$ cat src/rtl/wb_port_arbiter_if.sv
// Register-file write-port bundle: pipeline writeback, long-latency return path,
// and the arbitrated register-file write, plus stall/busy feedback to issue.
interface wb_port_arbiter_if #(
    parameter int XLEN = 32
);
    logic            pipe_valid_i;
    logic [4:0]      pipe_rdnum_i;
    logic [XLEN-1:0] pipe_rddata_i;
    logic            ext_valid_i;
    logic            ext_ready_o;
    logic [4:0]      ext_rdnum_i;
    logic [XLEN-1:0] ext_rddata_i;
    logic            stall_o;
    logic [31:0]     busy_o;
    logic            rf_we_o;
    logic [4:0]      rf_waddr_o;
    logic [XLEN-1:0] rf_wdata_o;

    modport slave (
        input  pipe_valid_i, pipe_rdnum_i, pipe_rddata_i,
        input  ext_valid_i, ext_rdnum_i, ext_rddata_i,
        output ext_ready_o, stall_o, busy_o,
        output rf_we_o, rf_waddr_o, rf_wdata_o
    );

    modport master (
        output pipe_valid_i, pipe_rdnum_i, pipe_rddata_i,
        output ext_valid_i, ext_rdnum_i, ext_rddata_i,
        input  ext_ready_o, stall_o, busy_o,
        input  rf_we_o, rf_waddr_o, rf_wdata_o
    );
endinterface

$ cat src/rtl/wb_port_arbiter.sv
// Register-file write-port arbiter: pipeline writeback always wins, long-latency
// results queue in a small FIFO, drain on idle cycles, and a starvation stall.
module wb_port_arbiter #(
    parameter int XLEN       = 32,
    parameter int DEPTH      = 4,
    parameter int STARVE_MAX = 8
) (
    input  logic             clk,
    input  logic             rst,
    wb_port_arbiter_if.slave bus
);
    localparam int PW = (DEPTH > 1) ? $clog2(DEPTH) : 1;
    localparam int CW = PW + 1;
    localparam int SW = $clog2(STARVE_MAX + 1);

    logic [4:0]      fifo_rd_q   [DEPTH];
    logic [4:0]      fifo_rd_d   [DEPTH];
    logic [XLEN-1:0] fifo_data_q [DEPTH];
    logic [XLEN-1:0] fifo_data_d [DEPTH];
    logic [PW-1:0]   rd_ptr_q, rd_ptr_d;
    logic [PW-1:0]   wr_ptr_q, wr_ptr_d;
    logic [CW-1:0]   count_q, count_d;
    logic [SW-1:0]   starve_q, starve_d;
    logic            stall_q, stall_d;
    logic            rf_we_q, rf_we_d;
    logic [4:0]      rf_waddr_q, rf_waddr_d;
    logic [XLEN-1:0] rf_wdata_q, rf_wdata_d;

    logic            full, empty, push, pop;
    logic [31:0]     busy;
    logic [PW-1:0]   busy_idx;

    always_comb begin
        full  = (count_q == CW'(DEPTH));
        empty = (count_q == '0);
        // Ready looks only at the registered count, so a same-cycle pop never frees a slot.
        push  = bus.ext_valid_i && !full && (bus.ext_rdnum_i != 5'd0);
        pop   = !bus.pipe_valid_i && !empty;

        fifo_rd_d   = fifo_rd_q;
        fifo_data_d = fifo_data_q;
        rd_ptr_d    = rd_ptr_q;
        wr_ptr_d    = wr_ptr_q;
        rf_we_d     = 1'b0;
        rf_waddr_d  = rf_waddr_q;
        rf_wdata_d  = rf_wdata_q;

        if (push) begin
            fifo_rd_d[wr_ptr_q]   = bus.ext_rdnum_i;
            fifo_data_d[wr_ptr_q] = bus.ext_rddata_i;
            wr_ptr_d              = wr_ptr_q + PW'(1);
        end
        if (pop) begin
            rd_ptr_d = rd_ptr_q + PW'(1);
        end
        count_d = count_q + CW'(push) - CW'(pop);

        if (bus.pipe_valid_i) begin
            if (bus.pipe_rdnum_i != 5'd0) begin
                rf_we_d    = 1'b1;
                rf_waddr_d = bus.pipe_rdnum_i;
                rf_wdata_d = bus.pipe_rddata_i;
            end
        end else if (pop) begin
            rf_we_d    = 1'b1;
            rf_waddr_d = fifo_rd_q[rd_ptr_q];
            rf_wdata_d = fifo_data_q[rd_ptr_q];
        end

        // A stall cycle restarts the count whether or not the pipe yielded.
        if (empty || pop || stall_q) begin
            starve_d = '0;
        end else if (starve_q != SW'(STARVE_MAX)) begin
            starve_d = starve_q + SW'(1);
        end else begin
            starve_d = starve_q;
        end
        stall_d = (starve_d == SW'(STARVE_MAX));
    end

    always_comb begin
        busy     = '0;
        busy_idx = '0;
        for (int i = 0; i < DEPTH; i++) begin
            busy_idx = rd_ptr_q + PW'(i);
            if (CW'(i) < count_q) begin
                busy[fifo_rd_q[busy_idx]] = 1'b1;
            end
        end
    end

    always_ff @(posedge clk or negedge rst) begin
        if (!rst) begin
            for (int i = 0; i < DEPTH; i++) begin
                fifo_rd_q[i]   <= '0;
                fifo_data_q[i] <= '0;
            end
            rd_ptr_q   <= '0;
            wr_ptr_q   <= '0;
            count_q    <= '0;
            starve_q   <= '0;
            stall_q    <= 1'b0;
            rf_we_q    <= 1'b0;
            rf_waddr_q <= '0;
            rf_wdata_q <= '0;
        end else begin
            fifo_rd_q   <= fifo_rd_d;
            fifo_data_q <= fifo_data_d;
            rd_ptr_q    <= rd_ptr_d;
            wr_ptr_q    <= wr_ptr_d;
            count_q     <= count_d;
            starve_q    <= starve_d;
            stall_q     <= stall_d;
            rf_we_q     <= rf_we_d;
            rf_waddr_q  <= rf_waddr_d;
            rf_wdata_q  <= rf_wdata_d;
        end
    end

    assign bus.ext_ready_o = !full;
    assign bus.busy_o      = busy;
    assign bus.stall_o     = stall_q;
    assign bus.rf_we_o     = rf_we_q;
    assign bus.rf_waddr_o  = rf_waddr_q;
    assign bus.rf_wdata_o  = rf_wdata_q;
endmodule
$ cat src/flat_wrapper.sv
// flat-port wrapper written by rule: the top's interface ports become plain ports
module wb_port_arbiter_flat 
#(
    parameter int XLEN       = 32,
    parameter int DEPTH      = 4,
    parameter int STARVE_MAX = 8
)
  (clk, rst, bus_pipe_valid_i, bus_pipe_rdnum_i, bus_pipe_rddata_i, bus_ext_valid_i, bus_ext_rdnum_i, bus_ext_rddata_i, bus_ext_ready_o, bus_stall_o, bus_busy_o, bus_rf_we_o, bus_rf_waddr_o, bus_rf_wdata_o);
  wb_port_arbiter_if #(.XLEN(XLEN)) bus_i ();
  input  logic clk;
  input  logic rst;
  input wire logic [$bits(bus_i.pipe_valid_i)-1:0] bus_pipe_valid_i;
  input wire logic [$bits(bus_i.pipe_rdnum_i)-1:0] bus_pipe_rdnum_i;
  input wire logic [$bits(bus_i.pipe_rddata_i)-1:0] bus_pipe_rddata_i;
  input wire logic [$bits(bus_i.ext_valid_i)-1:0] bus_ext_valid_i;
  input wire logic [$bits(bus_i.ext_rdnum_i)-1:0] bus_ext_rdnum_i;
  input wire logic [$bits(bus_i.ext_rddata_i)-1:0] bus_ext_rddata_i;
  output wire logic [$bits(bus_i.ext_ready_o)-1:0] bus_ext_ready_o;
  output wire logic [$bits(bus_i.stall_o)-1:0] bus_stall_o;
  output wire logic [$bits(bus_i.busy_o)-1:0] bus_busy_o;
  output wire logic [$bits(bus_i.rf_we_o)-1:0] bus_rf_we_o;
  output wire logic [$bits(bus_i.rf_waddr_o)-1:0] bus_rf_waddr_o;
  output wire logic [$bits(bus_i.rf_wdata_o)-1:0] bus_rf_wdata_o;
  assign bus_i.pipe_valid_i = bus_pipe_valid_i;
  assign bus_i.pipe_rdnum_i = bus_pipe_rdnum_i;
  assign bus_i.pipe_rddata_i = bus_pipe_rddata_i;
  assign bus_i.ext_valid_i = bus_ext_valid_i;
  assign bus_i.ext_rdnum_i = bus_ext_rdnum_i;
  assign bus_i.ext_rddata_i = bus_ext_rddata_i;
  assign bus_ext_ready_o = bus_i.ext_ready_o;
  assign bus_stall_o = bus_i.stall_o;
  assign bus_busy_o = bus_i.busy_o;
  assign bus_rf_we_o = bus_i.rf_we_o;
  assign bus_rf_waddr_o = bus_i.rf_waddr_o;
  assign bus_rf_wdata_o = bus_i.rf_wdata_o;
  wb_port_arbiter #(.XLEN(XLEN), .DEPTH(DEPTH), .STARVE_MAX(STARVE_MAX)) u_core (.clk(clk), .rst(rst), .bus(bus_i));
endmodule
$ cat config.mk
export PLATFORM = ihp-sg13g2
export DESIGN_NAME = wb_port_arbiter_flat
export DESIGN_NICKNAME = d
export VERILOG_FILES = /design/src/rtl/wb_port_arbiter_if.sv /design/src/rtl/wb_port_arbiter.sv /design/src/flat_wrapper.sv
export SDC_FILE = /design/constraint.sdc
export NUM_CORES = 1
export LEC_CHECK = 0
export BUFFER_PORTS_ARGS = -buffer_cell sg13g2_buf_1
export CAP_MARGIN = 20
export CORE_AREA = 17 17 219 222
export CTS_BUF_LIST = sg13g2_buf_8 sg13g2_buf_16
export CTS_CLUSTER_DIAMETER = 100
export DETAILED_ROUTE_END_ITERATION = 16
export DIE_AREA = 0 0 236 239
export GPL_ROUTABILITY_DRIVEN = 0
export HOLD_SLACK_MARGIN = 0.06
export PLACE_DENSITY = 0.7
export SLEW_MARGIN = 20
export SYNTH_ARGS = -nofsm -noshare
export SYNTH_HDL_FRONTEND = slang
export SYNTH_SLANG_ARGS = --single-unit
$ cat constraint.sdc
create_clock -name clk -period 1.6 [get_ports clk]
set_input_delay 0.32 -clock clk [delete_from_list [all_inputs] [get_ports clk]]
set_output_delay 0.32 -clock clk [all_outputs]
set_load 0.05 [all_outputs]
Yosys cells after proc, flatten, opt, wreduce, memory -nomap -nowiden
Cells that the tools add are included.

word-level totals
  word-level logic and storage cells = 115
  output and inout port bits = 72
  bits of input ports = 78
  flip-flop bits (word level) = 198

operators by class
  eq/ne operators = 4
  reduce and logical (&&, ||, !) cells = 18
  add/sub/neg operators = 7
  $lt $le $gt $ge = 18
  muxes and demuxes = 44
  bitwise operators = 8

operators by type and width
  operator             count
  $mux 32              10
  $bwmux 128           1
  $or 32x32->32        3
  $bmux 32 s2          1
  $demux 32 s2         1
  $mux 5               12
  $bmux 5 s2           4
  $lt 5x6->1 const B   4
  $bwmux 20            1
  $demux 1 s5          4
  $ge 5x1->1 const B   4
  $ge 3x3->1 const B   5
  $not 2->3            5
  $demux 5 s2          1
  $reduce_bool 5->1    2
  $logic_and 1x1->1    8
  $mux 4               2
  $mux 1               7
  $lt 1x3->1 const A   2
  $lt 2x3->1 const A   2
  $add 2x1->2 const B  2
  $add 2x2->2 const B  2
  $add 4x1->4 const B  1
  $eq 4x4->1 const B   1
  other kinds (11)     14

Depth between registers and ports, before layout
Gate-level depths: netlist of run 1.

  word-level depth = 15
  mapped depth = 10
  depth with buffers taken out = 5

Worst setup path before layout of run 1
Ideal clock, no wire load.

  path kind = register to output
  from = register u_core.rd_ptr_q[0]
  to = output bus_busy_o[28]
  arrival time = 1389 ps
  setup slack = -109 ps
  cell stages (with the launch flop) = 10
  cell sequence = dfrbpq_1 buf_8 buf_16 mux4_1 buf_4 and2_1 buf_4 and3_1 nand2b_1 nand4_1

between the ends
  word-level cells in the longest chain between the ends = 15
  elaborated cells between the ends (all ways) = 46

RTL lines
  element                                                                   line                                          text
  start: declaration                                                        wb_port_arbiter.sv:20                         logic [PW-1:0] rd_ptr_q, rd_ptr_d;
  start signal: assignment                                                  wb_port_arbiter.sv:109                        rd_ptr_q <= rd_ptr_d;
  $add 2x1->2 / $not 2->3 (equally long branches)                           wb_port_arbiter.sv:85, wb_port_arbiter.sv:87
  $not 2->3 (not written as such) / $bmux 5 s2 (equally long branches)      wb_port_arbiter.sv:87                         busy[fifo_rd_q[busy_idx]] = 1'b1;
  $bmux 5 s2 / $mux 5 (equally long branches)                               wb_port_arbiter.sv:87
  $mux 5 (not written as such)                                              wb_port_arbiter.sv:87
  $mux 5 (not written as such), or another cell as far along                wb_port_arbiter.sv:87
  $lt 5x6->1 (not written as such), or another cell as far along            wb_port_arbiter.sv:87
  $logic_and 1x1->1 (not written as such) / $mux 1 (equally long branches)  wb_port_arbiter.sv:87
  $mux 1 (not written as such) / $demux 1 s5 (equally long branches)        wb_port_arbiter.sv:87
  $demux 1 s5 / $mux 32 (equally long branches)                             wb_port_arbiter.sv:87, wb_port_arbiter.sv:86
  $or 32x32->32 (no line)                                                   --
  $mux 32                                                                   wb_port_arbiter.sv:86                         if (CW'(i) < count_q) begin
  $or 32x32->32 (no line)                                                   --
  $mux 32                                                                   wb_port_arbiter.sv:86
  $or 32x32->32 (no line)                                                   --
  $mux 32 (*)                                                               wb_port_arbiter.sv:86
  end: declaration                                                          flat_wrapper.sv:20                            output wire logic [$bits(bus_i.busy_o)-1:0] bus_busy_o;

Every way passes the cells marked *; elsewhere a longest branch is shown, timed or not. The select of a mux whose other input is x is not followed.

Worst setup path in the final report of run 1
  from = register u_core.rd_ptr_q[1]
  to = output bus_busy_o[1]

The elaborated chain is that of the path after synthesis.

==> summary.md, run 1 <==
### STA
* **RSZ-0062 raised after global routing** yes
* **headroom to the max-slew limit** 88.8%
* **achievable clock frequency** 504 MHz
* **Worst-Margin Slew** 0.281 ns
* **final-layout setup total negative slack** -10.72 ns
* **Worst Clk Skew** 0.00656 ns
* **post-route minimum period** 1.99 ns
* **Final period util** 124%
* **Setup WS post-layout** -0.385 ns
* **number of hold violations in the final report** 0
* **pins over their fanout limit** 1
* **setup violators final** 32
* **count of final max-slew check failures** 0

### Worst setup path
* **crit path cell chain** buf_8 -> buf_1 -> mux4_1 -> buf_8 -> nor2b_2 -> buf_1 -> buf_1 -> a22oi_1 -> nand2_1 -> buf_8
* **Critical Path RT** 1.28 ns
* **endpoint type of the worst setup path** primary output
* **maximum fanout along the worst path** 7
* **Crit Path Class** flip-flop to primary output
* **arrival time at the worst endpoint** 1.67 ns
* **Worst R2R Start** u_core.rd_ptr_q[0]
* **worst-path cell with the longest stage delay** mux4_1
* **Worst Setup Start Kind** flip-flop
* **reg2reg path depth** 7
* **largest stage delay on the critical path** 0.21 ns
* **first element of the critical path** u_core.rd_ptr_q[1]

### Clocking
* **clock tree from TritonCTS** done
* **clock input transition at the sequential cells of the worst setup and hold paths** 0.03 ns
* **CTS H-tree depth** 5
* **maximum clock insertion buffer count** 3
* **number of clock sinks** 198
* **clock buffer count from CTS** 49
* **buffer cell driving the clock tree root** buf_8
* **clock latency on the worst-skew pair** 0.37 ns

### Synth
* **Warnings, synthesis** 1
* **top cell type's share of synthesized area** 49.0%
* **post-synthesis instance total** 916
* **flop and latch count out of synthesis** 198
* **average cell area after synthesis** 21.6 um2
* **Post-synth top cells** dfrbpq_1 (198), mux2_1 (152), nand2_1 (81), mux4_1 (53), and2_1 (46)
* **share of synthesized area occupied by flip-flops and latches** 49.0%
* **top-count cell post-synth** dfrbpq_1
* **post-synthesis cell type with the largest combined area** dfrbpq_1
* **top cells by area, synth** dfrbpq_1 (49%), mux2_1 (14%), mux4_1 (10%), nand2_1 (3.0%), buf_16 (2.3%)
* **main flop type after synthesis** dfrbpq_1
* **Distinct cells, synth** 38
* **Post-Syn Area** 19800 um2
* **Syn Nets** 994

### Run status
* **result of the run** finished, violations left
* **failing checks** max-fanout violations, negative setup slack

### Power and ir drop
* **Leakage** 1210 nW
* **power per cell area** 1180 nW/um2
* **maximum ir drop on the vdd rail** 0.0332 V

### Floorplan
* **CORE AREA** 40400 um2
* **io pins** 150
* **effective utilization at floorplan** 49.0%
* **Rows** 53
* **die footprint** 56400 um2
* **number of well-tap cells placed** 0
* **Die Y** 239 um
* **die width** 236 um

### Final layout
* **fraction of final layout cells sized beyond drive strength 1** 21.7%
* **area occupied by multi-input gates** 8850 um2
* **total area of sequential cells** 9700 um2
* **count of placed standard cells in the final layout, fillers left out** 1284
* **final net count** 1358
* **number of diodes** 0
* **area growth from synthesis to layout** 24.1%
* **layout filler cell count** 1926

### Global route
* **first-pass GRT wire length** 63300 um
* **total gr overflow** 0
* **vias in the first global route** 8877
* **All-Layer GR Usage** 9.54%
* **initial antenna violation count** 0
* **largest net degree at the start of global routing** 17

### Drt
* **WL per Instance** 32.5 um
* **detailed-router iteration count before antenna repair** 4
* **amount of wire on Metal4 after detailed routing** 1940 um
* **number of remaining DRC errors** 0
* **detailed-routed wire length on Metal3** 18400 um
* **routed wire length** 41700 um
* **antenna-violating nets left** 0
* **first-iteration detailed-routing DRC count** 515
* **DR vias/cell** 6.70
* **via count** 8607
* **detailed-routing wirelength on Metal2** 21200 um

### Hold path
* **Hold Path Class** input pin to flip-flop
* **beginning of the worst hold path** bus_ext_rddata_i[5]
* **Hold Crit Depth** 2

### Place
* **placed wire-length estimate after detailed placement** 32300 um
* **placed cells** 1187
* **worst setup slack after placement** -0.0611 ns
* **port bufs** 149

### Run
* **Max Cap Viol** 0

power by group:
group | switching (mW) | internal (mW)
sequential | 1.03 | 10.1
combinational | 6.66 | 6.88
clock | 1.48 | 2.98
cell type report:
class,count,share of cell area (%)
timing repair buffer,394,17.8
inverter,17,0.421
multi-input combinational,620,36.0
sequential,198,39.5
clock buffer,49,6.12
clock inverter,6,0.133
metrics by stage:
stage | hold WS (ns) | area, um2 | utilization, % | power [mW]
final | 0.175 | 24600 | 60.8 | 29.1
after global placement | 0.271 | 22300 | 55.2 | 23.3
after detailed placement | 0.274 | 22300 | 55.2 | 23.5
after CTS | 0.152 | 24200 | 59.9 | 28.5
after global routing | 0.152 | 24600 | 60.8 | 30.3
after floorplan | 0.271 | 19900 | - | 19.8
cell usage in the layout (no fill, tap or decap), drive strengths merged, types with 2 or more instances in the layout:
cell type / instances
xor2: 3
and2: 46
xnor2: 5
nand2: 84
mux4: 53
and3: 2
buf: 443
a22oi: 39
a221oi: 2
or2: 9
nand2b: 12
o21ai: 42
nand3b: 4
mux2: 152
dfrbpq: 198
nor3: 19
a21oi: 46
nand4: 6
nor4: 4
nand3: 38
nor2b: 17
nor2: 34
inv: 23
routing by layer:
metal,share of wire (%),global-route usage [%],vias to the layer above
Metal5,0.29,0,-
Metal4,4.6,0.346,19
Metal2,51,23.0,4031
Metal1,-,-,4254
Metal3,44,15.5,303
critical path: cells and delay by family, from the launching register on:
family	cells	cell delay, ns
buffers and inverters	6	0.61
muxes	1	0.21
and+or+nand+nor	2	0.20
DFF	1	0.18
AOI/OAI and AO/OA	1	0.09
what timing repair did:
action,CTS,global route
gates resized for setup,36,51
setup endpoints to repair,39,52
hold buffers,0,0
pin swaps,33,44
endpoints found under the hold margin,0,0
setup buffers,24,19
worst paths after layout:
kind	slack, ns	endpoint
worst max-delay path	-0.39	bus_busy_o[1]
worst min-delay path	0.17	u_core.fifo_data_q[69]
worst max register to register	0.09	u_core.bus.rf_wdata_o[17]
worst min register to register	0.28	u_core.bus.rf_wdata_o[25]
max in group asynchronous	0.74	u_core.fifo_data_q[108]
min in group asynchronous	0.36	u_core.bus.rf_wdata_o[27]
kinds of logic after synthesis:
group / share of synthesized area [%]
buffers and inverters: 7.35
multiplexers: 24.1
AO/OA/AOI/OAI: 6.35
flip-flops: 49.0
XOR/XNOR: 0.587
AND/OR/NAND/NOR: 12.5
flip-flops by register name (all words and copies together), names as in the netlist:
name / count
u_core.rd_ptr_q: 2
u_core.fifo_data_q: 128
u_core.count_q: 3
u_core.wr_ptr_q: 2
u_core.fifo_rd_q: 20
u_core.bus.rf_wdata_o: 32
u_core.starve_q: 4
u_core.bus.stall_o: 1
u_core.bus.rf_waddr_o: 5
u_core.bus.rf_we_o: 1
Power figures use the tool's default switching activity.
==> run 2, diff against run 1 <==
--- a/config.mk
+++ b/config.mk
@@ -7,11 +7,11 @@
 export LEC_CHECK = 0
 export BUFFER_PORTS_ARGS = -buffer_cell sg13g2_buf_1
 export CAP_MARGIN = 20
-export CORE_AREA = 17 17 219 222
+export CORE_AREA = 17 17 259 190
 export CTS_BUF_LIST = sg13g2_buf_8 sg13g2_buf_16
 export CTS_CLUSTER_DIAMETER = 100
 export DETAILED_ROUTE_END_ITERATION = 16
-export DIE_AREA = 0 0 236 239
+export DIE_AREA = 0 0 276 207
 export GPL_ROUTABILITY_DRIVEN = 0
 export HOLD_SLACK_MARGIN = 0.06
 export PLACE_DENSITY = 0.7
==> run 2 against run 1 <==
The run still ends with max-fanout violations, negative setup slack unresolved. Clock power is essentially flat. Setup slack got worse by 0.095 ns. Fmax decreased by 4.6%.
==> summary.md, run 2 (synthesis gave the netlist of run 1 again) <==
### STA
* **post-route minimum period** 2.08 ns, +0.0951 ns
* **headroom to the max-slew limit** 87.7%, -1.1 points
* **pins over their fanout limit** 1, unchanged
* **Worst Clk Skew** 0.0110 ns, +0.00446 ns
* **count of final max-slew check failures** 0, unchanged
* **Setup WS post-layout** -0.480 ns, -0.0951 ns
* **Final period util** 130%, +5.9 points
* **achievable clock frequency** 481 MHz, -4.6%
* **setup violators final** 33, +3.1%
* **RSZ-0062 raised after global routing** yes
* **Worst-Margin Slew** 0.309 ns, +0.0277 ns
* **final-layout setup total negative slack** -13.50 ns, -2.78 ns
* **number of hold violations in the final report** 0, unchanged

### Final layout
* **number of flip-flops under the largest register name** 128, unchanged
* **count of placed standard cells in the final layout, fillers left out** 1316, +2.5%
* **area growth from synthesis to layout** 26.4%
* **end-of-flow core utilization** 60.9%, +0.10 points
* **most frequent standard cell in the layout excluding fill and tap cells** buf_1
* **most used cells in the layout excluding fill and tap cells** buf_1 (259), dfrbpq_1 (193), mux2_1 (152)
* **fraction of final layout cells sized beyond drive strength 1** 23.6%, +1.8 points
* **Most flops, register** u_core.fifo_data_q
* **final net count** 1390, +2.4%
* **number of diodes** 0, unchanged

### Place
* **placed cells** 1188, +0.084%
* **port bufs** 149, unchanged
* **placed wire-length estimate after detailed placement** 32300 um, +0.26%
* **worst setup slack after placement** -0.0955 ns, -0.0344 ns

### Drt
* **first-iteration detailed-routing DRC count** 528, +2.5%
* **antenna-violating nets left** 0, unchanged
* **number of remaining DRC errors** 0, unchanged
* **via count** 8586, -0.24%
* **detailed-router iteration count before antenna repair** 4, unchanged
* **DR vias/cell** 6.52, -2.7%
* **routed wire length** 43300 um, +3.7%
* **WL per Instance** 32.9 um, +1.2%

### Run status
* **result of the run** finished, violations left
* **failing checks** max-fanout violations, negative setup slack

### Global route
* **initial antenna violation count** 0, unchanged
* **largest net degree at the start of global routing** 17, unchanged
* **total gr overflow** 0, unchanged
* **first-pass GRT wire length** 64400 um, +1.9%
* **All-Layer GR Usage** 9.66%, +0.12 points
* **vias in the first global route** 9073, +2.2%

### Worst setup path
* **arrival time at the worst endpoint** 1.76 ns, +0.09 ns
* **Worst R2R Start** u_core.rd_ptr_q[0]
* **endpoint type of the worst setup path** primary output
* **Crit Path Class** flip-flop to primary output
* **maximum fanout along the worst path** 5, -2
* **Worst Setup Start Kind** flip-flop
* **first element of the critical path** u_core.rd_ptr_q[0]
* **Critical Path RT** 1.28 ns, about the same

### Power and ir drop
* **Tot Pwr** 30.3 mW, +4.1%
* **maximum ir drop on the vdd rail** 0.0214 V, -36%
* **Leakage** 1240 nW, +2.6%
* **power per cell area** 1210 nW/um2, +2.2%

### Floorplan
* **CORE AREA** 41100 um2, +1.7%
* **die width** 276 um, +17%
* **effective utilization at floorplan** 48.2%, -0.81 points
* **io pins** 150, unchanged
* **die footprint** 57100 um2, +1.3%
* **Die Y** 207 um, -13%
* **number of well-tap cells placed** 0, unchanged
* **Rows** 45, -15%

### Clocking
* **clock input transition at the sequential cells of the worst setup and hold paths** 0.03 ns, about the same
* **CTS H-tree depth** 5, unchanged
* **clock latency on the worst-skew pair** 0.37 ns, about the same
* **number of clock sinks** 198, unchanged
* **hold-fix buffers at CTS** 0, unchanged
* **clock tree from TritonCTS** done
* **maximum clock insertion buffer count** 3, unchanged
* **clock buffer count from CTS** 49, unchanged
* **buffer cell driving the clock tree root** buf_8

### Hold path
* **beginning of the worst hold path** bus_ext_rddata_i[17]
* **Hold Path Class** input pin to flip-flop

### Run
* **Max Cap Viol** 0, unchanged

[run 2: cell types whose count changed in the layout (fill, tap and decap cells not counted), moves of 5 or more]
cell     before  now
nand2_2      18   23
buf_1       245  259
nand2_1      66   61
buf_8       105  122
[run 2: layout make-up]
| class | instances | area, um2 |
|---|---|---|
| clock inverters | 6 | 32.7 |
| repair buffers | 426 | 4790 |
| flip-flops and latches | 198 | 9710 |
| clock buffers | 49 | 1500 |
| inverters | 17 | 114 |
| multi-input cells | 620 | 8870 |
| fillers | 1931 | 16100 |
[run 2: metal layers]
layer | GRT usage, % | wire length (um) | up-vias
Metal1 | - | - | 4310
Metal2 | 22.4 | 21800 | 3989
Metal3 | 16.5 | 19800 | 263
Metal4 | 0.0773 | 1220 | 24
Metal5 | 0.276 | 386 | -
[run 2: worst max-delay path, cell delays in order, from the launching register on]
cell      delay [ns]
dfrbpq_2        0.20
buf_2           0.09
buf_8           0.08
mux4_1          0.26
and2_1          0.13
and3_1          0.18
nand3_1         0.22
nand3_1         0.12
buf_8           0.11
[run 2: power breakdown]
| part | switching [mW] | internal, mW |
|---|---|---|
| Combinational | 7.06 | 7.61 |
| Sequential | 1.08 | 10.1 |
| Clock | 1.51 | 2.98 |
| Total | 9.64 | 20.7 |
[run 2: path summary, 6_finish.rpt]
kind                                            end  slack (ns)  depth (start not counted)
max in group asynchronous   u_core.fifo_data_q[127]        0.82                          4
min in group asynchronous    u_core.fifo_data_q[48]        0.28                          1
hold reg to reg            u_core.bus.rf_wdata_o[7]        0.28                          2
hold / removal               u_core.fifo_data_q[49]        0.18                          2
setup reg to reg           u_core.bus.rf_waddr_o[0]       -0.37                         21
setup / recovery                     bus_busy_o[30]       -0.48                          8
[run 2: through the flow]
stage          hold slack, ns  area [um2]
2_1_floorplan           0.271       19900
3_3_place_gp            0.271       22200
3_5_place_dp            0.275       22200
4_1_cts                 0.140       24400
5_1_grt                 0.135       25000
6_report                0.178       25000
[run 2: what timing repair did]
item / in CTS / in global routing
cloned: 0 / 0
setup endpoints to repair: 33 / 34
pin swaps: 54 / 55
setup buffers: 43 / 39
gates resized for setup: 70 / 65
==> run 3, diff against run 2 <==
--- a/config.mk
+++ b/config.mk
@@ -5,16 +5,17 @@
 export SDC_FILE = /design/constraint.sdc
 export NUM_CORES = 1
 export LEC_CHECK = 0
+export ABC_AREA = 1
 export BUFFER_PORTS_ARGS = -buffer_cell sg13g2_buf_1
-export CAP_MARGIN = 20
-export CORE_AREA = 17 17 259 190
+export CORE_AREA = 17 17 266 195
 export CTS_BUF_LIST = sg13g2_buf_8 sg13g2_buf_16
 export CTS_CLUSTER_DIAMETER = 100
 export DETAILED_ROUTE_END_ITERATION = 16
-export DIE_AREA = 0 0 276 207
+export DIE_AREA = 0 0 283 212
 export GPL_ROUTABILITY_DRIVEN = 0
 export HOLD_SLACK_MARGIN = 0.06
 export PLACE_DENSITY = 0.7
+export RECOVER_POWER = 25
 export SLEW_MARGIN = 20
 export SYNTH_ARGS = -nofsm -noshare
 export SYNTH_HDL_FRONTEND = slang
==> run 3 against run 2 <==
The run still ends with max-fanout violations, negative setup slack unresolved. Sequential power decreased by 5%. Sequential share of layout area decreased by 1.6 points. Via count increased by 29%. Final cell count increased by 45%. Total power decreased by 8.2%. Worst hold slack improved by 0.0058 ns. Clock skew decreased by 0.0045 ns. Count of clock-buffer cells in the layout unchanged. Cell area increased by 4.3%. Clock power about the same. Register-to-register slack improved by 0.49 ns. Largest cell class is now multi-input gates. Routed wire length increased by 8.6%.
==> summary.md, run 3 <==
### Final layout
* **most frequent standard cell in the layout excluding fill and tap cells** buf_1
* **total area of sequential cells** 9700 um2, about the same
* **number of diodes** 0, unchanged
* **fraction of final layout cells sized beyond drive strength 1** 20.2%, -3.3 points
* **Most flops, register** u_core.fifo_data_q
* **final net count** 1982, +43%
* **area growth from synthesis to layout** 24.1%
* **number of flip-flops under the largest register name** 128, unchanged
* **count of placed standard cells in the final layout, fillers left out** 1908, +45%
* **most used cells in the layout excluding fill and tap cells** buf_1 (263), nand2_1 (261), o21ai_1 (220)
* **layout filler cell count** 2353, +22%
* **area occupied by multi-input gates** 9870 um2, +11%
* **final non-filler cell area** 26100 um2, +4.3%

### Global route
* **largest net degree at the start of global routing** 17, unchanged
* **initial antenna violation count** 0, unchanged
* **All-Layer GR Usage** 10.1%, +0.43 points
* **most crowded layer after global routing** Metal2
* **Metal3 capacity usage during global routing** 17.9%, +1.4 points
* **first-pass GRT wire length** 73200 um, +14%
* **vias in the first global route** 11300, +24%
* **Metal4 Usage GRT** 0.181%, +0.10 points
* **total gr overflow** 0, unchanged
* **Metal2 usage** 22.8%, +0.33 points

### Run status
* **result of the run** finished, violations left
* **failing checks** max-fanout violations, negative setup slack

### STA
* **Setup WS post-layout** -0.332 ns, +0.149 ns
* **pins over their fanout limit** 1, unchanged
* **count of final max-slew check failures** 0, unchanged
* **Final period util** 121%, -9.3 points
* **setup violators final** 32, -3.0%
* **Worst-Margin Slew** 0.263 ns, -0.0461 ns
* **RSZ-0062 raised after global routing** yes
* **headroom to the max-slew limit** 89.5%, +1.8 points
* **Worst Clk Skew** 0.00655 ns, -0.00448 ns
* **achievable clock frequency** 518 MHz, +7.7%
* **number of hold violations in the final report** 0, unchanged
* **post-route minimum period** 1.93 ns, -0.149 ns

### Synth
* **Warnings, synthesis** 1, unchanged
* **flop and latch count out of synthesis** 198, unchanged
* **Post-Syn Area** 21000 um2, +6.3%
* **Distinct cells, synth** 26, -32%
* **share of synthesized area occupied by flip-flops and latches** 46.1%, -2.9 points
* **main flop type after synthesis** dfrbpq_1
* **post-synthesis cell type with the largest combined area** dfrbpq_1
* **Post-synth top cells** nand2_1 (347), o21ai_1 (220), nor2_1 (206), dfrbpq_1 (198), nand3_1 (158)
* **post-synthesis instance total** 1557, +70%
* **Syn Nets** 1635, +64%
* **top cells by area, synth** dfrbpq_1 (46%), nand2_1 (12%), o21ai_1 (9.5%), nor2_1 (7.1%), nand3_1 (6.8%)
* **top cell type's share of synthesized area** 46.1%, -2.9 points
* **top-count cell post-synth** nand2_1
* **average cell area after synthesis** 13.5 um2, -37%

### Place
* **post-detailed-placement cell area** 23500 um2, +5.8%
* **port bufs** 149, unchanged
* **placed wire-length estimate after detailed placement** 35700 um, +10%
* **placed cells** 1826, +54%

### Floorplan
* **die width** 283 um, +2.5%
* **Rows** 46, +2.2%
* **CORE AREA** 43200 um2, +5.3%
* **die footprint** 60000 um2, +5.0%
* **io pins** 150, unchanged
* **number of well-tap cells placed** 0, unchanged
* **Die Y** 212 um, +2.4%
* **effective utilization at floorplan** 48.6%, +0.47 points

### Worst setup path
* **endpoint type of the worst setup path** primary output
* **crit path cell chain** buf_8 -> inv_8 -> buf_2 -> buf_4 -> nand2_1 -> nand2_1 -> nand2_1 -> nand2_2 -> nand3_1 -> buf_8 -> nor2_2 -> nor2_1 -> nand2_1 -> buf_8
* **Largest delay share family, worst path** buffers and inverters
* **Crit Path Class** flip-flop to primary output
* **Crit path top cell by count** nand2_1
* **Critical Path RT** 1.28 ns, about the same
* **Worst Setup Start Kind** flip-flop
* **Buffers & Inverters on Critical Path** 6, +3
* **worst-path cell with the longest stage delay** dfrbpq_2
* **maximum fanout along the worst path** 8, +3
* **arrival time at the worst endpoint** 1.61 ns, -0.15 ns
* **largest stage delay on the critical path** 0.19 ns, -0.07 ns

### Run
* **Max Cap Viol** 0, unchanged

### Power and ir drop
* **power per cell area** 1070 nW/um2, -12%
* **Leakage** 1250 nW, +0.20%
* **maximum ir drop on the vdd rail** 0.0291 V, +36%

### Drt
* **antenna-violating nets left** 0, unchanged
* **number of remaining DRC errors** 0, unchanged
* **DR vias/cell** 5.80, -11%
* **via count** 11100, +29%
* **first-iteration detailed-routing DRC count** 526, -0.38%
* **routed wire length** 47000 um, +8.6%
* **WL per Instance** 24.6 um, -25%
* **detailed-router iteration count before antenna repair** 5, +1

### Clocking
* **clock input transition at the sequential cells of the worst setup and hold paths** 0.03 ns, about the same
* **number of clock sinks** 198, unchanged
* **CTS H-tree depth** 5, unchanged
* **clock buffer count from CTS** 49, unchanged
* **clock latency on the worst-skew pair** 0.37 ns, about the same
* **buffer cell driving the clock tree root** buf_8
* **clock tree from TritonCTS** done
* **maximum clock insertion buffer count** 3, unchanged

### Hold path
* **Hold Path Class** input pin to flip-flop

## run 3: cell count changes after synthesis, sizes merged, moves of 46 or more
cell and delta:
and2 -46, inv +125, mux2 -152, mux4 -53
nand2 +287, nand2b +91, nand3 +120, nor2 +173
o21ai +178
## run 3: timing repair
item	CTS	global route
resized for setup	110	93
setup buffers	18	11
endpoints found under the setup margin	32	46
hold buffers	0	0
pin swaps	37	58
## run 3: power by group
group          internal, mW  switching, mW
combinational          5.07           7.71
clock                  2.98           1.53
sequential             9.72          0.806
## run 3: area by class of cell
class	count	share of cell area [%]
Sequential cell	198	37.2
Clock inverter	6	0.125
Clock buffer	49	5.76
Timing Repair Buffer	395	16.1
Multi-Input combinational cell	1118	37.8
Inverter	142	3.07
## run 3: metrics by stage
step	setup TNS, ns	total power, mW	hold slack [ns]	setup WS (ns)	util [%]
after floorplan	0	17.9	0.261	0.173	-
after global placement	-0.111	21.4	0.275	-0.0236	54.4
after detailed placement	-0.465	21.7	0.279	-0.0484	54.4
after CTS	-9.79	27.2	0.158	-0.323	59.5
after global routing	-12.92	29.2	0.172	-0.434	60.4
final	-9.77	27.8	0.183	-0.332	60.4
## run 3: metal layers
layer | part of all wire, % | vias to the layer above | wire, um
Metal1 | - | 5808 | -
Metal2 | 49 | 5023 | 23100
Metal3 | 48 | 240 | 22500
Metal4 | 2.8 | 2 | 1330
Metal5 | 0.055 | - | 26
## run 3: worst paths after layout
path,cells past startpoint,slack [ns],start,end
worst min register to register,2,0.28,u_core.fifo_data_q[72],u_core.fifo_data_q[72]
worst max register to register,11,0.12,u_core.rd_ptr_q[1],u_core.bus.rf_wdata_o[19]
worst max-delay path,14,-0.33,u_core.rd_ptr_q[0],bus_busy_o[14]
max in group asynchronous,4,0.53,rst,u_core.fifo_data_q[74]
worst min-delay path,3,0.18,bus_ext_rddata_i[16],u_core.fifo_data_q[112]
min in group asynchronous,2,0.38,rst,u_core.starve_q[2]
## run 3: logic make-up after synthesis
kind of cell	after synthesis	synth area share, %
AND/OR/NAND/NOR	852	32.3
AO/OA/AOI/OAI	256	11.0
buffers and inverters	241	9.84
flip-flops	198	46.1
XOR/XNOR	10	0.690
## run 3: worst min-delay path: cells and delay by family
family                 cells  cell delay (ns)
buffers and inverters      2             0.13
AO/OA/AOI/OAI              1             0.07
